<file path="config.mk">
export PLATFORM = asap7
export DESIGN_NAME = ucode_arb
export DESIGN_NICKNAME = d
export VERILOG_FILES = /design/src/rtl/ucode_arb.sv
export SDC_FILE = /design/constraint.sdc
export NUM_CORES = 1
export LEC_CHECK = 0
export BUFFER_PORTS_ARGS = -buffer_cell BUFx2_ASAP7_75t_R
export CAP_MARGIN = 20
export CELL_PAD_IN_SITES_DETAIL_PLACEMENT = 1
export CELL_PAD_IN_SITES_GLOBAL_PLACEMENT = 1
export CORE_MARGIN = 1.5
export CORE_UTILIZATION = 24
export CORNER = TC
export CTS_CLUSTER_DIAMETER = 20
export DETAILED_ROUTE_END_ITERATION = 10
export PLACE_DENSITY_LB_ADDON = 0.3
export SLEW_MARGIN = 20
export SYNTH_ARGS = -nofsm -noshare
export SYNTH_HDL_FRONTEND = slang
export SYNTH_SLANG_ARGS = --single-unit
</file>
<file path="constraint.sdc">
# times in ps, capacitances in fF
create_clock -name i_clk -period 230 [get_ports i_clk]
set_input_delay 23 -clock i_clk [delete_from_list [all_inputs] [get_ports i_clk]]
set_output_delay 23 -clock i_clk [all_outputs]
set_load 1 [all_outputs]
</file>
<file path="src/rtl/ucode_arb.sv">
// ----------------------------------------------------------------------------
// ucode_arb
//
// Purpose:
//   Arbitrates a single-port microcode memory between port A (CPU) and port B
//   (host loader). Requests are acknowledged combinationally; a round-robin
//   pointer breaks ties. Port B may hold the bus (i_b_lock) after one of its
//   grants, starving port A until the lock is released. Read data returns one
//   cycle after the acknowledge. A saturating counter records contended cycles.
//
// Ports:
//   i_clk, i_rst_n                         clock, synchronous active-low reset
//   i_a_req/i_a_wr/i_a_addr/i_a_wdata      port A command (held until ack)
//   o_a_ack, o_a_rvalid, o_a_rdata         port A accept / read return
//   i_b_req/i_b_wr/i_b_addr/i_b_wdata      port B command (held until ack)
//   i_b_lock                               port B bus-hold request
//   o_b_ack, o_b_rvalid, o_b_rdata         port B accept / read return
//   o_mem_wr, o_mem_addr, o_mem_wdata      memory command (zero when idle)
//   i_mem_rdata                            memory read data, one cycle latency
//   o_conflicts                            saturating contended-cycle count
// ----------------------------------------------------------------------------
module ucode_arb #(
  parameter int DATA_SZ = 16,
  parameter int ADDR_SZ = 10
) (
  input  logic               i_clk,
  input  logic               i_rst_n,

  input  logic               i_a_req,
  input  logic               i_a_wr,
  input  logic [ADDR_SZ-1:0] i_a_addr,
  input  logic [DATA_SZ-1:0] i_a_wdata,
  output logic               o_a_ack,
  output logic               o_a_rvalid,
  output logic [DATA_SZ-1:0] o_a_rdata,

  input  logic               i_b_req,
  input  logic               i_b_wr,
  input  logic [ADDR_SZ-1:0] i_b_addr,
  input  logic [DATA_SZ-1:0] i_b_wdata,
  input  logic               i_b_lock,
  output logic               o_b_ack,
  output logic               o_b_rvalid,
  output logic [DATA_SZ-1:0] o_b_rdata,

  output logic               o_mem_wr,
  output logic [ADDR_SZ-1:0] o_mem_addr,
  output logic [DATA_SZ-1:0] o_mem_wdata,
  input  logic [DATA_SZ-1:0] i_mem_rdata,

  output logic [7:0]         o_conflicts
);

  typedef enum logic {
    RR     = 1'b0,
    LOCK_B = 1'b1
  } state_t;

  localparam logic [7:0] CONF_MAX = 8'hFF;

  state_t       r_state;
  state_t       w_nextState;

  // 1 = port B was granted most recently, so A wins the next tie.
  logic         r_lastGrantB;

  logic         w_grantA;
  logic         w_grantB;
  logic         w_contended;

  logic         r_pendA;
  logic         r_pendB;
  logic [7:0]   r_conflicts;

  // State register.
  always_ff @(posedge i_clk) begin
    if (!i_rst_n) begin
      r_state <= RR;
    end else begin
      r_state <= w_nextState;
    end
  end

  // Next-state logic. Lock is entered only on a B grant made while in RR,
  // and left as soon as i_b_lock is seen low at an edge.
  always_comb begin
    w_nextState = r_state;
    case (r_state)
      RR: begin
        if (w_grantB && i_b_lock) begin
          w_nextState = LOCK_B;
        end
      end
      LOCK_B: begin
        if (!i_b_lock) begin
          w_nextState = RR;
        end
      end
      default: w_nextState = RR;
    endcase
  end

  // Output (grant) logic. Grants are suppressed while reset is asserted so
  // that no command reaches memory during reset.
  always_comb begin
    w_grantA = 1'b0;
    w_grantB = 1'b0;
    if (i_rst_n) begin
      case (r_state)
        RR: begin
          if (i_a_req && i_b_req) begin
            w_grantA = r_lastGrantB;
            w_grantB = !r_lastGrantB;
          end else begin
            w_grantA = i_a_req;
            w_grantB = i_b_req;
          end
        end
        LOCK_B: begin
          w_grantB = i_b_req;
        end
        default: begin
          w_grantA = 1'b0;
          w_grantB = 1'b0;
        end
      endcase
    end
  end

  assign o_a_ack = w_grantA;
  assign o_b_ack = w_grantB;

  // Last-grant pointer. Leaving LOCK_B always hands the next tie to A.
  always_ff @(posedge i_clk) begin
    if (!i_rst_n) begin
      r_lastGrantB <= 1'b1;
    end else if (r_state == LOCK_B && !i_b_lock) begin
      r_lastGrantB <= 1'b1;
    end else if (w_grantA) begin
      r_lastGrantB <= 1'b0;
    end else if (w_grantB) begin
      r_lastGrantB <= 1'b1;
    end
  end

  // Memory command mux: granted port's command, all zeros when idle.
  always_comb begin
    o_mem_wr    = 1'b0;
    o_mem_addr  = '0;
    o_mem_wdata = '0;
    if (w_grantA) begin
      o_mem_wr    = i_a_wr;
      o_mem_addr  = i_a_addr;
      o_mem_wdata = i_a_wdata;
    end else if (w_grantB) begin
      o_mem_wr    = i_b_wr;
      o_mem_addr  = i_b_addr;
      o_mem_wdata = i_b_wdata;
    end
  end

  // Pending read returns: one cycle after a read grant.
  always_ff @(posedge i_clk) begin
    if (!i_rst_n) begin
      r_pendA <= 1'b0;
      r_pendB <= 1'b0;
    end else begin
      r_pendA <= w_grantA && !i_a_wr;
      r_pendB <= w_grantB && !i_b_wr;
    end
  end

  // A read granted just before reset must not surface while reset is held,
  // so the valid flags are qualified by the live reset input.
  assign o_a_rvalid = r_pendA && i_rst_n;
  assign o_b_rvalid = r_pendB && i_rst_n;
  assign o_a_rdata  = o_a_rvalid ? i_mem_rdata : '0;
  assign o_b_rdata  = o_b_rvalid ? i_mem_rdata : '0;

  // Contention: both requesting outside lock, or A requesting while locked.
  assign w_contended = i_a_req && ((r_state == RR && i_b_req) || (r_state == LOCK_B));

  always_ff @(posedge i_clk) begin
    if (!i_rst_n) begin
      r_conflicts <= 8'd0;
    end else if (w_contended && r_conflicts != CONF_MAX) begin
      r_conflicts <= r_conflicts + 8'd1;
    end
  end

  assign o_conflicts = r_conflicts;

endmodule

</file>
Word-level counts from Yosys, hierarchy flattened
Cells that the tools add are included.
Word-level totals
  register bits after elaboration: 12
  input bits: 75
  output and inout port bits: 71
  word-level logic and storage cells: 45
Operators by class
  add/subtract/negate cells: 1
  equality and inequality tests: 1
  muxes and demuxes: 19
  bitwise operators: 2
  reductions and logical operators: 17
Operators by type and width (number)
  $mux 16: 4
  $mux 10: 2
  $mux 1: 11
  $logic_and 1x1->1: 10
  $add 8x1->8 const B: 1
  $ne 8x8->1 const B: 1
  $logic_not 1->1: 4
  $pmux 1 s2: 2
  $not 1->1: 2
  $reduce_bool 2->1: 1
  $reduce_or 2->1: 1
  $logic_or 1x1->1: 1

Depth between registers and ports, before layout
Gate-level depths: netlist (run 1).
  depth in word-level cells: 7
  mapped depth: 6
  depth with buffers taken out: 4

Worst setup path before layout (run 1)
Ideal clock, no wire load.
  path type: reg2out
  from: register r_state
  to: output port o_mem_addr[0]
  arrival: 197.7 ps
  required time: 207.0 ps
  setup slack: 9.3 ps
  cell stages (with the launch flop): 7
  path buffers: 2
  path through: DFFHQNx1 -> INVx2 -> OR3x1 -> AND3x1 -> BUFx3 -> BUFx6f -> AO22x2
On the way
  cells in the longest elaborated chain, start to end: 5
  elaborated cells between the ends (all ways): 7
  those cells by class: mux: 6; bitwise: 1
Ends and longest elaborated chain
  start: declaration: line 61  | state_t r_state;
  start signal: assignment: line 80  | r_state <= w_nextState;
  $not 1->1
  $pmux 1 s2: line 109  | case (r_state)
  $mux 1: line 108  | if (i_rst_n) begin
  $mux 10: line 155  | end else if (w_grantB) begin
  $mux 10 (*): line 151  | if (w_grantA) begin
  end: declaration: line 47  | output logic [ADDR_SZ-1:0] o_mem_addr,
Mark *: on every way between the ends. The rest lies on a longest branch, timed or not.

Final worst setup path (run 1)
  from: register r_lastGrantB
  to: output port o_mem_wdata[4]
On the way
  cells in the longest elaborated chain, start to end: 6
  elaborated cells between the ends (all ways): 9
  those cells by class: mux: 8; reduce/logical: 1
Ends and longest elaborated chain
  start: declaration: line 65  | logic r_lastGrantB;
  start signal: assignment: line 136  | r_lastGrantB <= 1'b1;
  start signal: assignment: line 138  | r_lastGrantB <= 1'b1;
  start signal: assignment: line 140  | r_lastGrantB <= 1'b0;
  $logic_not 1->1: line 113  | w_grantB = !r_lastGrantB;
  $mux 1: line 111  | if (i_a_req && i_b_req) begin
  $pmux 1 s2: line 109
  $mux 1: line 108
  $mux 16: line 155
  $mux 16 (*): line 151
  end: declaration: line 48  | output logic [DATA_SZ-1:0] o_mem_wdata,
Marked as above.

==> results of run 1 <==
## placed cells by master (no fill, tap or decap)
cell type	count
AOI211x1	2
NAND2x1	1
NOR3x1	2
AO22x2	24
INVx1	13
OR2x2	2
AND3x1	34
BUFx3	39
OR3x1	10
AND3x2	3
OR4x1	2
BUFx2	120
INVx2	3
AO21x1	2
OA21x2	2
OR5x1	1
BUFx6f	8
AO22x1	3
OA211x2	3
DFFHQNx1	12
AND2x2	5
NOR2x1	2
AND4x2	1
BUFx4f	1
AOI21x1	1
OAI21x1	5
## Yosys cell counts
library cell	number
AND3x1	35
AO22x1	17
INVx1	15
DFFHQNx1	12
AO22x2	10
BUFx2	10
OR3x1	10
AND2x2	5
OAI21x1	5
BUFx3	3
OA211x2	3
AND3x2	2
AO21x1	2
AOI211x1	2
BUFx6f	2
NOR2x1	2
NOR3x1	2
OA21x2	2
OR2x2	2
OR4x1	2
AND4x1	1
AOI21x1	1
INVx2	1
NAND2x1	1
OR5x1	1
## flip-flops by register name, summed over array words and instances, names as in the netlist
register      cells
r_pendB           1
r_state           1
o_conflicts       8
r_lastGrantB      1
r_pendA           1
## worst max path at each step
stage	cells past startpoint	end	slack, ps
finish	5	o_mem_wdata[4]	-37
global route	5	o_mem_wdata[4]	-46
floorplan	6	o_mem_addr[0]	9
detailed placement	6	o_mem_addr[8]	10
CTS	5	o_mem_wdata[3]	-37
global placement	5	o_mem_wdata[0]	11
## power groups by stage
stage | registers [uW] | clock network (uW) | logic, uW
after CTS | 64.8 | 44.0 | 87.0
after global placement | 67.3 | 0 | 75.1
after detailed placement | 67.3 | 0 | 75.8
final | 64.8 | 43.2 | 88.3
after floorplan | 67.5 | 0 | 33.3
after global routing | 64.9 | 46.7 | 92.5
## cell type report
cell class | count | area, sq um | area share, %
Tap cell | 60 | 1.750 | 5.663
Inverter | 16 | 0.7436 | 2.407
Multi-Input combinational cell | 105 | 11.46 | 37.09
Timing Repair Buffer | 164 | 13.11 | 42.43
Sequential cell | 12 | 3.499 | 11.33
Clock buffer | 4 | 0.3353 | 1.085
## stage by stage
stage / hold slack [ps] / util, %
after floorplan: 34.31 / -
after global placement: 52.95 / 42.94
after detailed placement: 53.25 / 42.94
after CTS: 4.085 / 45.54
after global routing: 2.132 / 45.87
final: 4.612 / 45.87
## cell families after synthesis
family | count (synthesis) | share of synthesized area (%)
AND/OR/NAND/NOR | 63 | 34.44
buffers and inverters | 31 | 11.94
AO/OA/AOI/OAI | 42 | 32.69
flip-flops | 12 | 20.92
## routing by layer
| layer | vias up | track usage, % | share of wire (%) |
|---|---|---|---|
| M7 | - | 0 | 0 |
| M6 | 0 | 0 | 0 |
| M5 | 0 | 3.564 | 10 |
| M4 | 79 | 4.183 | 16 |
| M3 | 181 | 13.03 | 41 |
| M2 | 1049 | 14.20 | 33 |
| M1 | 850 | - | - |
## timing repair
item / 4_1_cts / 5_1_grt
pin swaps: 5 / 14
endpoints found under the setup margin: 62 / 29
gates resized for setup: 53 / 6
gates cloned: 4 / 0
setup buffers: 2 / 1
## worst reg2reg max path: cells and delay by family (launching register included)
family / cells / stage delay [ps]
DFF: 1 / 63
and+or+nand+nor: 4 / 142
==> key figures, run 1 <==
Run status
  • Outcome: finished with violations
  • Failing checks: negative setup slack

Final layout
  • Area added between synthesis and finish: 84.75%
  • Finished Layout Cells: 361
  • Post-route cell area: 30.90 sq um
  • Fill count: 534
  • Nets@finish: 377
  • Antenna fix cells: 0
  • Share of cells above drive strength 1: 70.10%

Hold path
  • Hold EP: r_pendB$_SDFF_PN0_
  • Hold Crit Start: i_b_wr
  • Hold Crit Depth: 3
  • Worst hold path type: in2reg

Synth
  • Count of cell types in the netlist: 25
  • Main area contributors after synthesis: DFFHQNx1 (21%), AND3x1 (18%), AO22x1 (13%), AO22x2 (8.7%), OR3x1 (5.2%)
  • Post-Syn Instances: 148
  • Syn Area/Cell: 0.1130 sq um
  • YS warnings: 1
  • Net Count, Synth: 223
  • Yosys top cell by area: DFFHQNx1
  • Register bit total from synthesis: 12
  • Sequential share of the synthesized area: 20.92%
  • Netlist area before placement: 16.72 sq um
  • Synth top area share: 20.92%

Clock tree
  • CTS Buf Count: 3
  • Root Driver: BUFx2
  • CTS tree: built
  • # H-tree levels: 1
  • CTS clk-pin slew, worst paths: 25 ps
  • Clk sink count: 12
  • Hold-fix buffers, CTS: 0
  • Worst skew pair latency: 42 ps
  • Worst-case clock buffer depth: 2

Setup path
  • Critical path required time: 207 ps
  • RR Startpoint: o_conflicts[1]$_SDFFE_PN0P_
  • RR Endpoint: o_conflicts[2]$_SDFFE_PN0P_
  • Worst path cell trace: OR3x1, AND3x2, BUFx6f, AO22x1, BUFx3
  • CP max FO: 15
  • Critical path class: reg2out
  • CP max stage delay: 66 ps
  • Family with the most delay on the worst path: flip-flops
  • Critical path buffer and inverter count: 2
  • CP Capture Type: output pin
  • FF-to-FF setup slack: 15 ps
  • Crit start category: flip-flop
  • Critical path arrival: 244 ps
  • R2R depth: 4
  • CP startpoint: r_lastGrantB$_SDFFE_PP1P_
  • Slowest cell on crit path: DFFHQNx1

Placed design
  • # placed instances: 350
  • Pre-CTS setup slack: 9.550 ps
  • Port-buffer cells: 145
  • Placed cell area: 28.93 sq um
  • HPWL Detailed: 662.2 microns
  • Gpl congestion: 0.5125

Global route
  • Vias in the first global route: 2,036
  • Pin count of the biggest net entering global routing: 40
  • Global-route wire length before repair: 1.131 mm
  • Grt ovf: 0
  • GR Util All Layers: 7.103%

Die
  • Boundary pin count: 146
  • Initial Utilization: 24.83%
  • CORE AREA: 67.36 sq um
  • Die height: 11.35 microns
  • Core Rows: 30
  • Die X: 11.35 microns
  • Die ar.: 128.8 sq um

Routing
  • Vias: 2,159
  • DRT Pass-1 Iters: 2
  • DRT M2 WL: 269 microns
  • M4 wire length: 128 microns
  • Routed wl M3: 328 microns
  • WL/cell: 2.241 microns
  • Final WL: 809 microns
  • Via density: 5.981
  • Initial DRC Count: 65
  • DRC Markers: 0
  • Post-DRT Antenna Nets: 0

Timing
  • Final Critical Period: 266.7 ps
  • Fmax: 3749 MHz
  • Final setup margin: -36.71 ps
  • TNS Setup: -974.4 ps
  • Final hold viol count: 0
  • # setup viols final: 29
  • Final period utilization: 116.0%
  • Clock skew: 3.012 ps
  • RSZ-0062 raised after global routing: yes
  • Slew HR: 68.26%
  • Slew @ Worst Pin: 101.6 ps
  • Pins Over Slew Limit: 0

Power
  • Power per cell area: 6352 nW/um^2
  • Static leakage: 0.03272 uW
  • Max IR drop VDD: 1.536 mV
  • Clock power share: 22.0%
  • Total Power: 196.3 uW
  • Int Power: 138.0 uW
  • Flop pwr share: 33.0%
  • Logic pwr share: 45.0%
  • Sw Pwr: 58.27 uW
  • Switching share of power: 29.69%

Job
  • Max_cap viols: 0
Power figures use the tool's default switching activity.
==> run 2, diff against run 1 <==
--- a/config.mk
+++ b/config.mk
@@ -9,12 +9,13 @@
 export CAP_MARGIN = 20
 export CELL_PAD_IN_SITES_DETAIL_PLACEMENT = 1
 export CELL_PAD_IN_SITES_GLOBAL_PLACEMENT = 1
+export CORE_ASPECT_RATIO = 1.75
 export CORE_MARGIN = 1.5
 export CORE_UTILIZATION = 24
 export CORNER = TC
 export CTS_CLUSTER_DIAMETER = 20
 export DETAILED_ROUTE_END_ITERATION = 10
-export PLACE_DENSITY_LB_ADDON = 0.3
+export PLACE_DENSITY_LB_ADDON = 0.2
 export SLEW_MARGIN = 20
 export SYNTH_ARGS = -nofsm -noshare
 export SYNTH_HDL_FRONTEND = slang
==> run 2 against run 1 <==
- the flow finishes with violations (negative hold slack, negative setup slack)
- routed wire length is 3.1% lower
- clock-buffer cell count fell by 1
- sequential power up 0.8%
- combinational power is 11% lower
- highest routed layer unchanged
- clock skew decreased by 1.6 ps
- power fell by 4.4%
- non-clock buffer count decreased by 5
- sequential share of layout area grew 0.23 points
- clock power is essentially flat
==> key figures, run 2 (synthesized netlist as in run 1, its figures left out) <==
Timing
  • Slew HR: 68.45% (+0.19 points)
  • Slew @ Worst Pin: 101.0 ps (-0.6017 ps)
  • Final hold viol count: 1 (+1)
  • Final period utilization: 120.0% (+4.1 points)
  • Worst Hold Slack: -0.1653 ps (-4.777 ps)
  • Fmax: 3623 MHz (-3.4%)
  • Clock skew: 1.437 ps (-1.574 ps)
  • # setup viols final: 29 (unchanged)
  • Final setup margin: -46.05 ps (-9.343 ps)
  • Pins Over Slew Limit: 0 (unchanged)
  • RSZ-0062 raised after global routing: yes
  • Final Critical Period: 276.1 ps (+9.343 ps)
  • TNS Setup: -1187 ps (-213.0 ps)

Power
  • Static leakage: 0.02960 uW (-9.5%)
  • Logic pwr share: 42.0% (-3.0 points)
  • Sw Pwr: 54.08 uW (-7.2%)
  • Int Power: 133.5 uW (-3.2%)
  • Clock power share: 23.2% (+1.2 points)
  • Max IR drop VDD: 1.486 mV (-3.3%)
  • Switching share of power: 28.82% (-0.86 points)
  • Power per cell area: 6196 nW/um^2 (-2.5%)
  • Flop pwr share: 34.8% (+1.8 points)

Global route
  • Pin count of the biggest net entering global routing: 41 (+2.5%)
  • Global-route wire length before repair: 1.145 mm (+1.2%)
  • GR Util All Layers: 6.830% (-0.27 points)
  • Grt ovf: 0 (unchanged)
  • Vias in the first global route: 2,061 (+1.2%)

Routing
  • DRT Pass-1 Iters: 3 (+1)
  • WL/cell: 2.091 microns (-6.7%)
  • Final WL: 784 microns (-3.1%)
  • Via density: 5.560 (-7.0%)
  • Vias: 2,085 (-3.4%)
  • Post-DRT Antenna Nets: 0 (unchanged)
  • Initial DRC Count: 20 (-69%)
  • DRC Markers: 0 (unchanged)

Hold path
  • Worst hold path type: in2reg

Die
  • Die ar.: 130.7 sq um (+1.5%)
  • CORE AREA: 67.65 sq um (+0.43%)
  • Die height: 14.04 microns (+24%)
  • Boundary pin count: 146 (unchanged)
  • Die X: 9.310 microns (-18%)
  • Core Rows: 40 (+33%)
  • Initial Utilization: 24.72% (-0.11 points)

Clock tree
  • Worst skew pair latency: 48 ps (+6 ps)
  • CTS Buf Count: 3 (unchanged)
  • # H-tree levels: 1 (unchanged)
  • Worst-case clock buffer depth: 2 (unchanged)
  • Root Driver: BUFx4
  • CTS clk-pin slew, worst paths: 16 ps (-9 ps)
  • CTS tree: built
  • Setup Fix Bufs, Post-CTS: 0 (-2)
  • Clk sink count: 12 (unchanged)

Placed design
  • HPWL Detailed: 660.1 microns (-0.32%)
  • # placed instances: 369 (+5.4%)
  • Port-buffer cells: 145 (unchanged)
  • Gpl congestion: 0.5730 (+12%)

Final layout
  • Antenna fix cells: 0 (unchanged)
  • Commonest non-fill, non-tap cell in the layout: BUFx2
  • Finished Layout Cells: 375 (+3.9%)
  • Largest register FFs: 8 (unchanged)
  • Nets@finish: 372 (-1.3%)
  • Highest-count cells in the layout ignoring fill and taps: BUFx2 (139), AND3x1 (34), AO22x1 (17), BUFx3 (15), INVx1 (13)
  • Fill count: 517 (-3.2%)
  • Multi-input logic area: 11.26 sq um (-1.8%)
  • Share of cells above drive strength 1: 64.75% (-5.4 points)
  • Area added between synthesis and finish: 81.08%
  • Register area: 3.499 sq um (unchanged)

Setup path
  • Critical path required time: 207 ps (about the same)
  • Crit start category: flip-flop
  • Critical path class: reg2out
  • CP Capture Type: output pin
  • FF-to-FF setup slack: 15 ps (about the same)
  • CP max FO: 15 (unchanged)
  • Critical path arrival: 253 ps (+9 ps)

Job
  • Max_cap viols: 0 (unchanged)

Run status
  • Failing checks: negative hold slack, negative setup slack
  • Outcome: finished with violations
==> run 2: stage by stage <==
step / total power, uW / utilization, % / area, sq um / worst slack, ps / hold WS, ps
6_report: 187.6 / 44.76 / 30.28 / -46.05 / -0.1653
5_1_grt: 195.2 / 44.76 / 30.28 / -52.70 / 1.595
4_1_cts: 189.2 / 44.66 / 30.21 / -44.14 / 0.06858
3_5_place_dp: 143.2 / 43.49 / 29.42 / 9.357 / 52.29
3_3_place_gp: 143.0 / 43.49 / 29.42 / 11.49 / 52.62
2_1_floorplan: 100.9 / - / 16.72 / 9.311 / 34.31
==> run 2: routing by layer <==
metal  track usage [%]  routed length, microns  vias to the layer above
M6                   0                       0                        0
M2               12.12                     261                      994
M1                   -                       -                      839
M7                   0                       0                        -
M4               3.182                      86                       81
M3               13.66                     337                      171
M5               4.623                      99                        0
==> run 2: path summary, 6_finish.rpt <==
kind / from / to / depth (start not counted)
setup / recovery: r_state$_SDFF_PN0_ / o_mem_wdata[4] / 6
setup reg to reg: r_state$_SDFF_PN0_ / o_conflicts[5]$_SDFFE_PN0P_ / 5
hold / removal: i_a_wr / r_pendA$_SDFF_PN0_ / 3
hold reg to reg: o_conflicts[7]$_SDFFE_PN0P_ / o_conflicts[7]$_SDFFE_PN0P_ / 1
==> run 2: power groups by stage <==
stage	sequential, uW	clock (uW)	combinational, uW
3_5_place_dp	67.2	0	76.0
4_1_cts	65.3	44.5	79.4
6_report	65.3	43.5	78.9
5_1_grt	65.3	46.6	83.2
2_1_floorplan	67.5	0	33.3
3_3_place_gp	67.2	0	75.7
==> run 2: what timing repair did <==
item	4_1_cts	5_1_grt
endpoints found under the setup margin	63	29
gates cloned	2	0
hold buffers	1	0
endpoints found under the hold margin	1	0
resized for setup	13	4
==> run 2: layout make-up <==
class	instances	share of cell area [%]
tap	80	7.703
timing repair buffer	159	40.11
sequential	12	11.56
inverter	16	2.455
multi-input combinational	105	37.17
clock buffer	3	1.011
==> run 2: critical path, stage by stage, from the launching register on <==
cell,delay [ps]
DFFHQNx1,61
INVx2,12
OR3x1,32
AND3x2,25
BUFx6f,22
AO22x1,30
BUFx2,21
==> run 3, diff against run 2 <==
--- a/config.mk
+++ b/config.mk
@@ -14,8 +14,11 @@
 export CORE_UTILIZATION = 24
 export CORNER = TC
 export CTS_CLUSTER_DIAMETER = 20
+export CTS_CLUSTER_SIZE = 10
 export DETAILED_ROUTE_END_ITERATION = 10
+export HOLD_SLACK_MARGIN = 12.0
 export PLACE_DENSITY_LB_ADDON = 0.2
+export SKIP_LAST_GASP = 1
 export SLEW_MARGIN = 20
 export SYNTH_ARGS = -nofsm -noshare
 export SYNTH_HDL_FRONTEND = slang
==> run 3 against run 2 <==
- register-to-register slack hardly changed
- combinational power is 0.8% lower
- maximum frequency hardly changed
- critical path depth stayed put
- clock-buffer cell count stayed put
- sequential share of layout area hardly changed
- global-route usage hardly changed
- critical path type unchanged
- first-iteration DRC count is 40% lower
- the flow finishes with violations (negative setup slack)
- power is 0.31% lower
- largest cell class unchanged
- clock power hardly changed
- cell area hardly changed
==> key figures, run 3 (synthesized netlist as in run 1, its figures left out) <==
Clock tree
  • CTS clk-pin slew, worst paths: 16 ps (about the same)
  • Clk sink count: 12 (unchanged)
  • Worst-case clock buffer depth: 2 (unchanged)
  • CTS Buf Count: 3 (unchanged)
  • Worst skew pair latency: 48 ps (about the same)
  • # H-tree levels: 1 (unchanged)
  • CTS tree: built
  • Setup Fix Bufs, Post-CTS: 0 (unchanged)
  • Root Driver: BUFx4

Die
  • CORE AREA: 67.65 sq um (unchanged)
  • Core Rows: 40 (unchanged)
  • Boundary pin count: 146 (unchanged)
  • Die height: 14.04 microns (unchanged)
  • Initial Utilization: 24.72% (unchanged)
  • Die X: 9.310 microns (unchanged)
  • Die ar.: 130.7 sq um (unchanged)

Setup path
  • Slowest cell on crit path: DFFHQNx1
  • Crit start category: flip-flop
  • Critical path required time: 207 ps (about the same)
  • Critical path class: reg2out
  • CP Capture Type: output pin
  • Worst path cell trace: INVx2, OR3x1, AND3x2, BUFx6f, AO22x1, BUFx2
  • CP max stage delay: 61 ps (about the same)
  • Critical path arrival: 253 ps (about the same)
  • CP max FO: 15 (unchanged)
  • FF-to-FF setup slack: 15 ps (about the same)

Power
  • Sw Pwr: 54.10 uW (about the same)
  • Power per cell area: 6174 nW/um^2 (-0.36%)
  • Static leakage: 0.02936 uW (-0.81%)
  • Int Power: 132.9 uW (-0.45%)
  • Switching share of power: 28.92% (+0.099 points)
  • Max IR drop VDD: 1.486 mV (about the same)
  • Flop pwr share: 34.9% (about the same)
  • Logic pwr share: 41.8% (-0.2 points)
  • Clock power share: 23.2% (about the same)

Timing
  • Pins Over Slew Limit: 0 (unchanged)
  • TNS Setup: -1193 ps (-5.190 ps)
  • # setup viols final: 29 (unchanged)
  • Clock skew: 1.435 ps (-0.001960 ps)
  • Final Critical Period: 276.0 ps (-0.05030 ps)
  • Slew @ Worst Pin: 101.0 ps (+0.001999 ps)
  • Slew HR: 68.45% (about the same)
  • Final setup margin: -46.00 ps (+0.05030 ps)
  • RSZ-0062 raised after global routing: yes
  • Final period utilization: 120.0% (about the same)
  • Final hold viol count: 0 (-1)
  • Fmax: 3623 MHz (about the same)

Global route
  • Grt ovf: 0 (unchanged)
  • Vias in the first global route: 2,072 (+0.53%)
  • Pin count of the biggest net entering global routing: 41 (unchanged)
  • GR Util All Layers: 6.851% (+0.021 points)
  • Global-route wire length before repair: 1.149 mm (+0.35%)

Final layout
  • Share of cells above drive strength 1: 64.98% (+0.24 points)
  • Largest register FFs: 8 (unchanged)
  • Area added between synthesis and finish: 81.17% (about the same)
  • Util after Layout: 44.78% (about the same)
  • Nets@finish: 374 (+0.54%)
  • Fill count: 522 (+0.97%)
  • Antenna fix cells: 0 (unchanged)
  • Post-route cell area: 30.30 sq um (about the same)
  • Highest-count cells in the layout ignoring fill and taps: BUFx2 (148), AND3x1 (34), AO22x1 (17), INVx1 (13), DFFHQNx1 (12)
  • Commonest non-fill, non-tap cell in the layout: BUFx2
  • Finished Layout Cells: 377 (+0.53%)

Routing
  • Final WL: 785 microns (+0.13%)
  • Vias: 2,094 (+0.43%)
  • DRC Markers: 0 (unchanged)
  • Via density: 5.554 (-0.10%)
  • WL/cell: 2.082 microns (-0.40%)
  • Post-DRT Antenna Nets: 0 (unchanged)
  • Initial DRC Count: 12 (-40%)
  • DRT Pass-1 Iters: 3 (unchanged)

Placed design
  • Pre-CTS setup slack: 9.357 ps (unchanged)
  • HPWL Detailed: 660.1 microns (unchanged)
  • Port-buffer cells: 145 (unchanged)
  • # placed instances: 369 (unchanged)
  • Gpl congestion: 0.5730 (unchanged)
  • Placed cell area: 29.42 sq um (unchanged)

Run status
  • Failing checks: negative setup slack
  • Outcome: finished with violations

Hold path
  • Worst hold path type: in2reg

Job
  • Max_cap viols: 0 (unchanged)
run 3: cell types whose count changed in the layout (fill, tap and decap cells not counted), sizes merged:
| cell | before | now |
|---|---|---|
| BUF | 162 | 164 |
run 3: path summary, 6_finish.rpt:
path,startpoint,end,depth (start not counted)
setup / recovery,r_state$_SDFF_PN0_,o_mem_wdata[4],6
hold / removal,i_b_wr,r_pendB$_SDFF_PN0_,4
setup reg to reg,r_state$_SDFF_PN0_,o_conflicts[5]$_SDFFE_PN0P_,5
hold reg to reg,o_conflicts[7]$_SDFFE_PN0P_,o_conflicts[7]$_SDFFE_PN0P_,1
run 3: layer usage:
layer	vias to the layer above	GRT usage [%]	share of wire (%)	wire length (microns)
M7	-	0	0	0
M6	0	0	0	0
M5	0	4.465	12	97
M4	83	3.244	11	89
M3	169	13.87	43	341
M2	999	12.07	33	257
M1	843	-	-	-
run 3: repair_timing:
action,CTS,global route
cloned,2,0
pin swaps,0,0
endpoints found under the hold margin,3,0
endpoints found under the setup margin,63,29
hold buffers,3,0
resized for setup,9,0
run 3: critical path, delay by kind of cell (launching register included):
family                 cells  cell delay [ps]
flip-flops                 1               60
AO/OA/AOI/OAI              1               29
AND/OR/NAND/NOR            2               56
buffers and inverters      3               55
run 3: power by group through the flow:
stage,Combinational [uW],Sequential (uW),Clock (uW)
after floorplan,33.3,67.5,0
after global placement,75.7,67.2,0
after detailed placement,76.0,67.2,0
after CTS,79.5,65.3,44.5
after global routing,82.7,65.3,46.6
final,78.3,65.3,43.5
run 3: layout make-up:
type / instances / area, sq um / area share (%)
Clock buffer: 3 / 0.3062 / 1.011
Multi-Input combinational cell: 105 / 11.26 / 37.15
Inverter: 16 / 0.7436 / 2.454
Tap cell: 80 / 2.333 / 7.700
Sequential cell: 12 / 3.499 / 11.55
Timing Repair Buffer: 161 / 12.16 / 40.13
run 3: stage by stage:
step                power (uW)  hold slack [ps]
floorplan                100.9            34.31
global placement         143.0            52.62
detailed placement       143.2            52.29
CTS                      189.2            14.84
global route             194.6            14.08
finish                   187.0            15.47
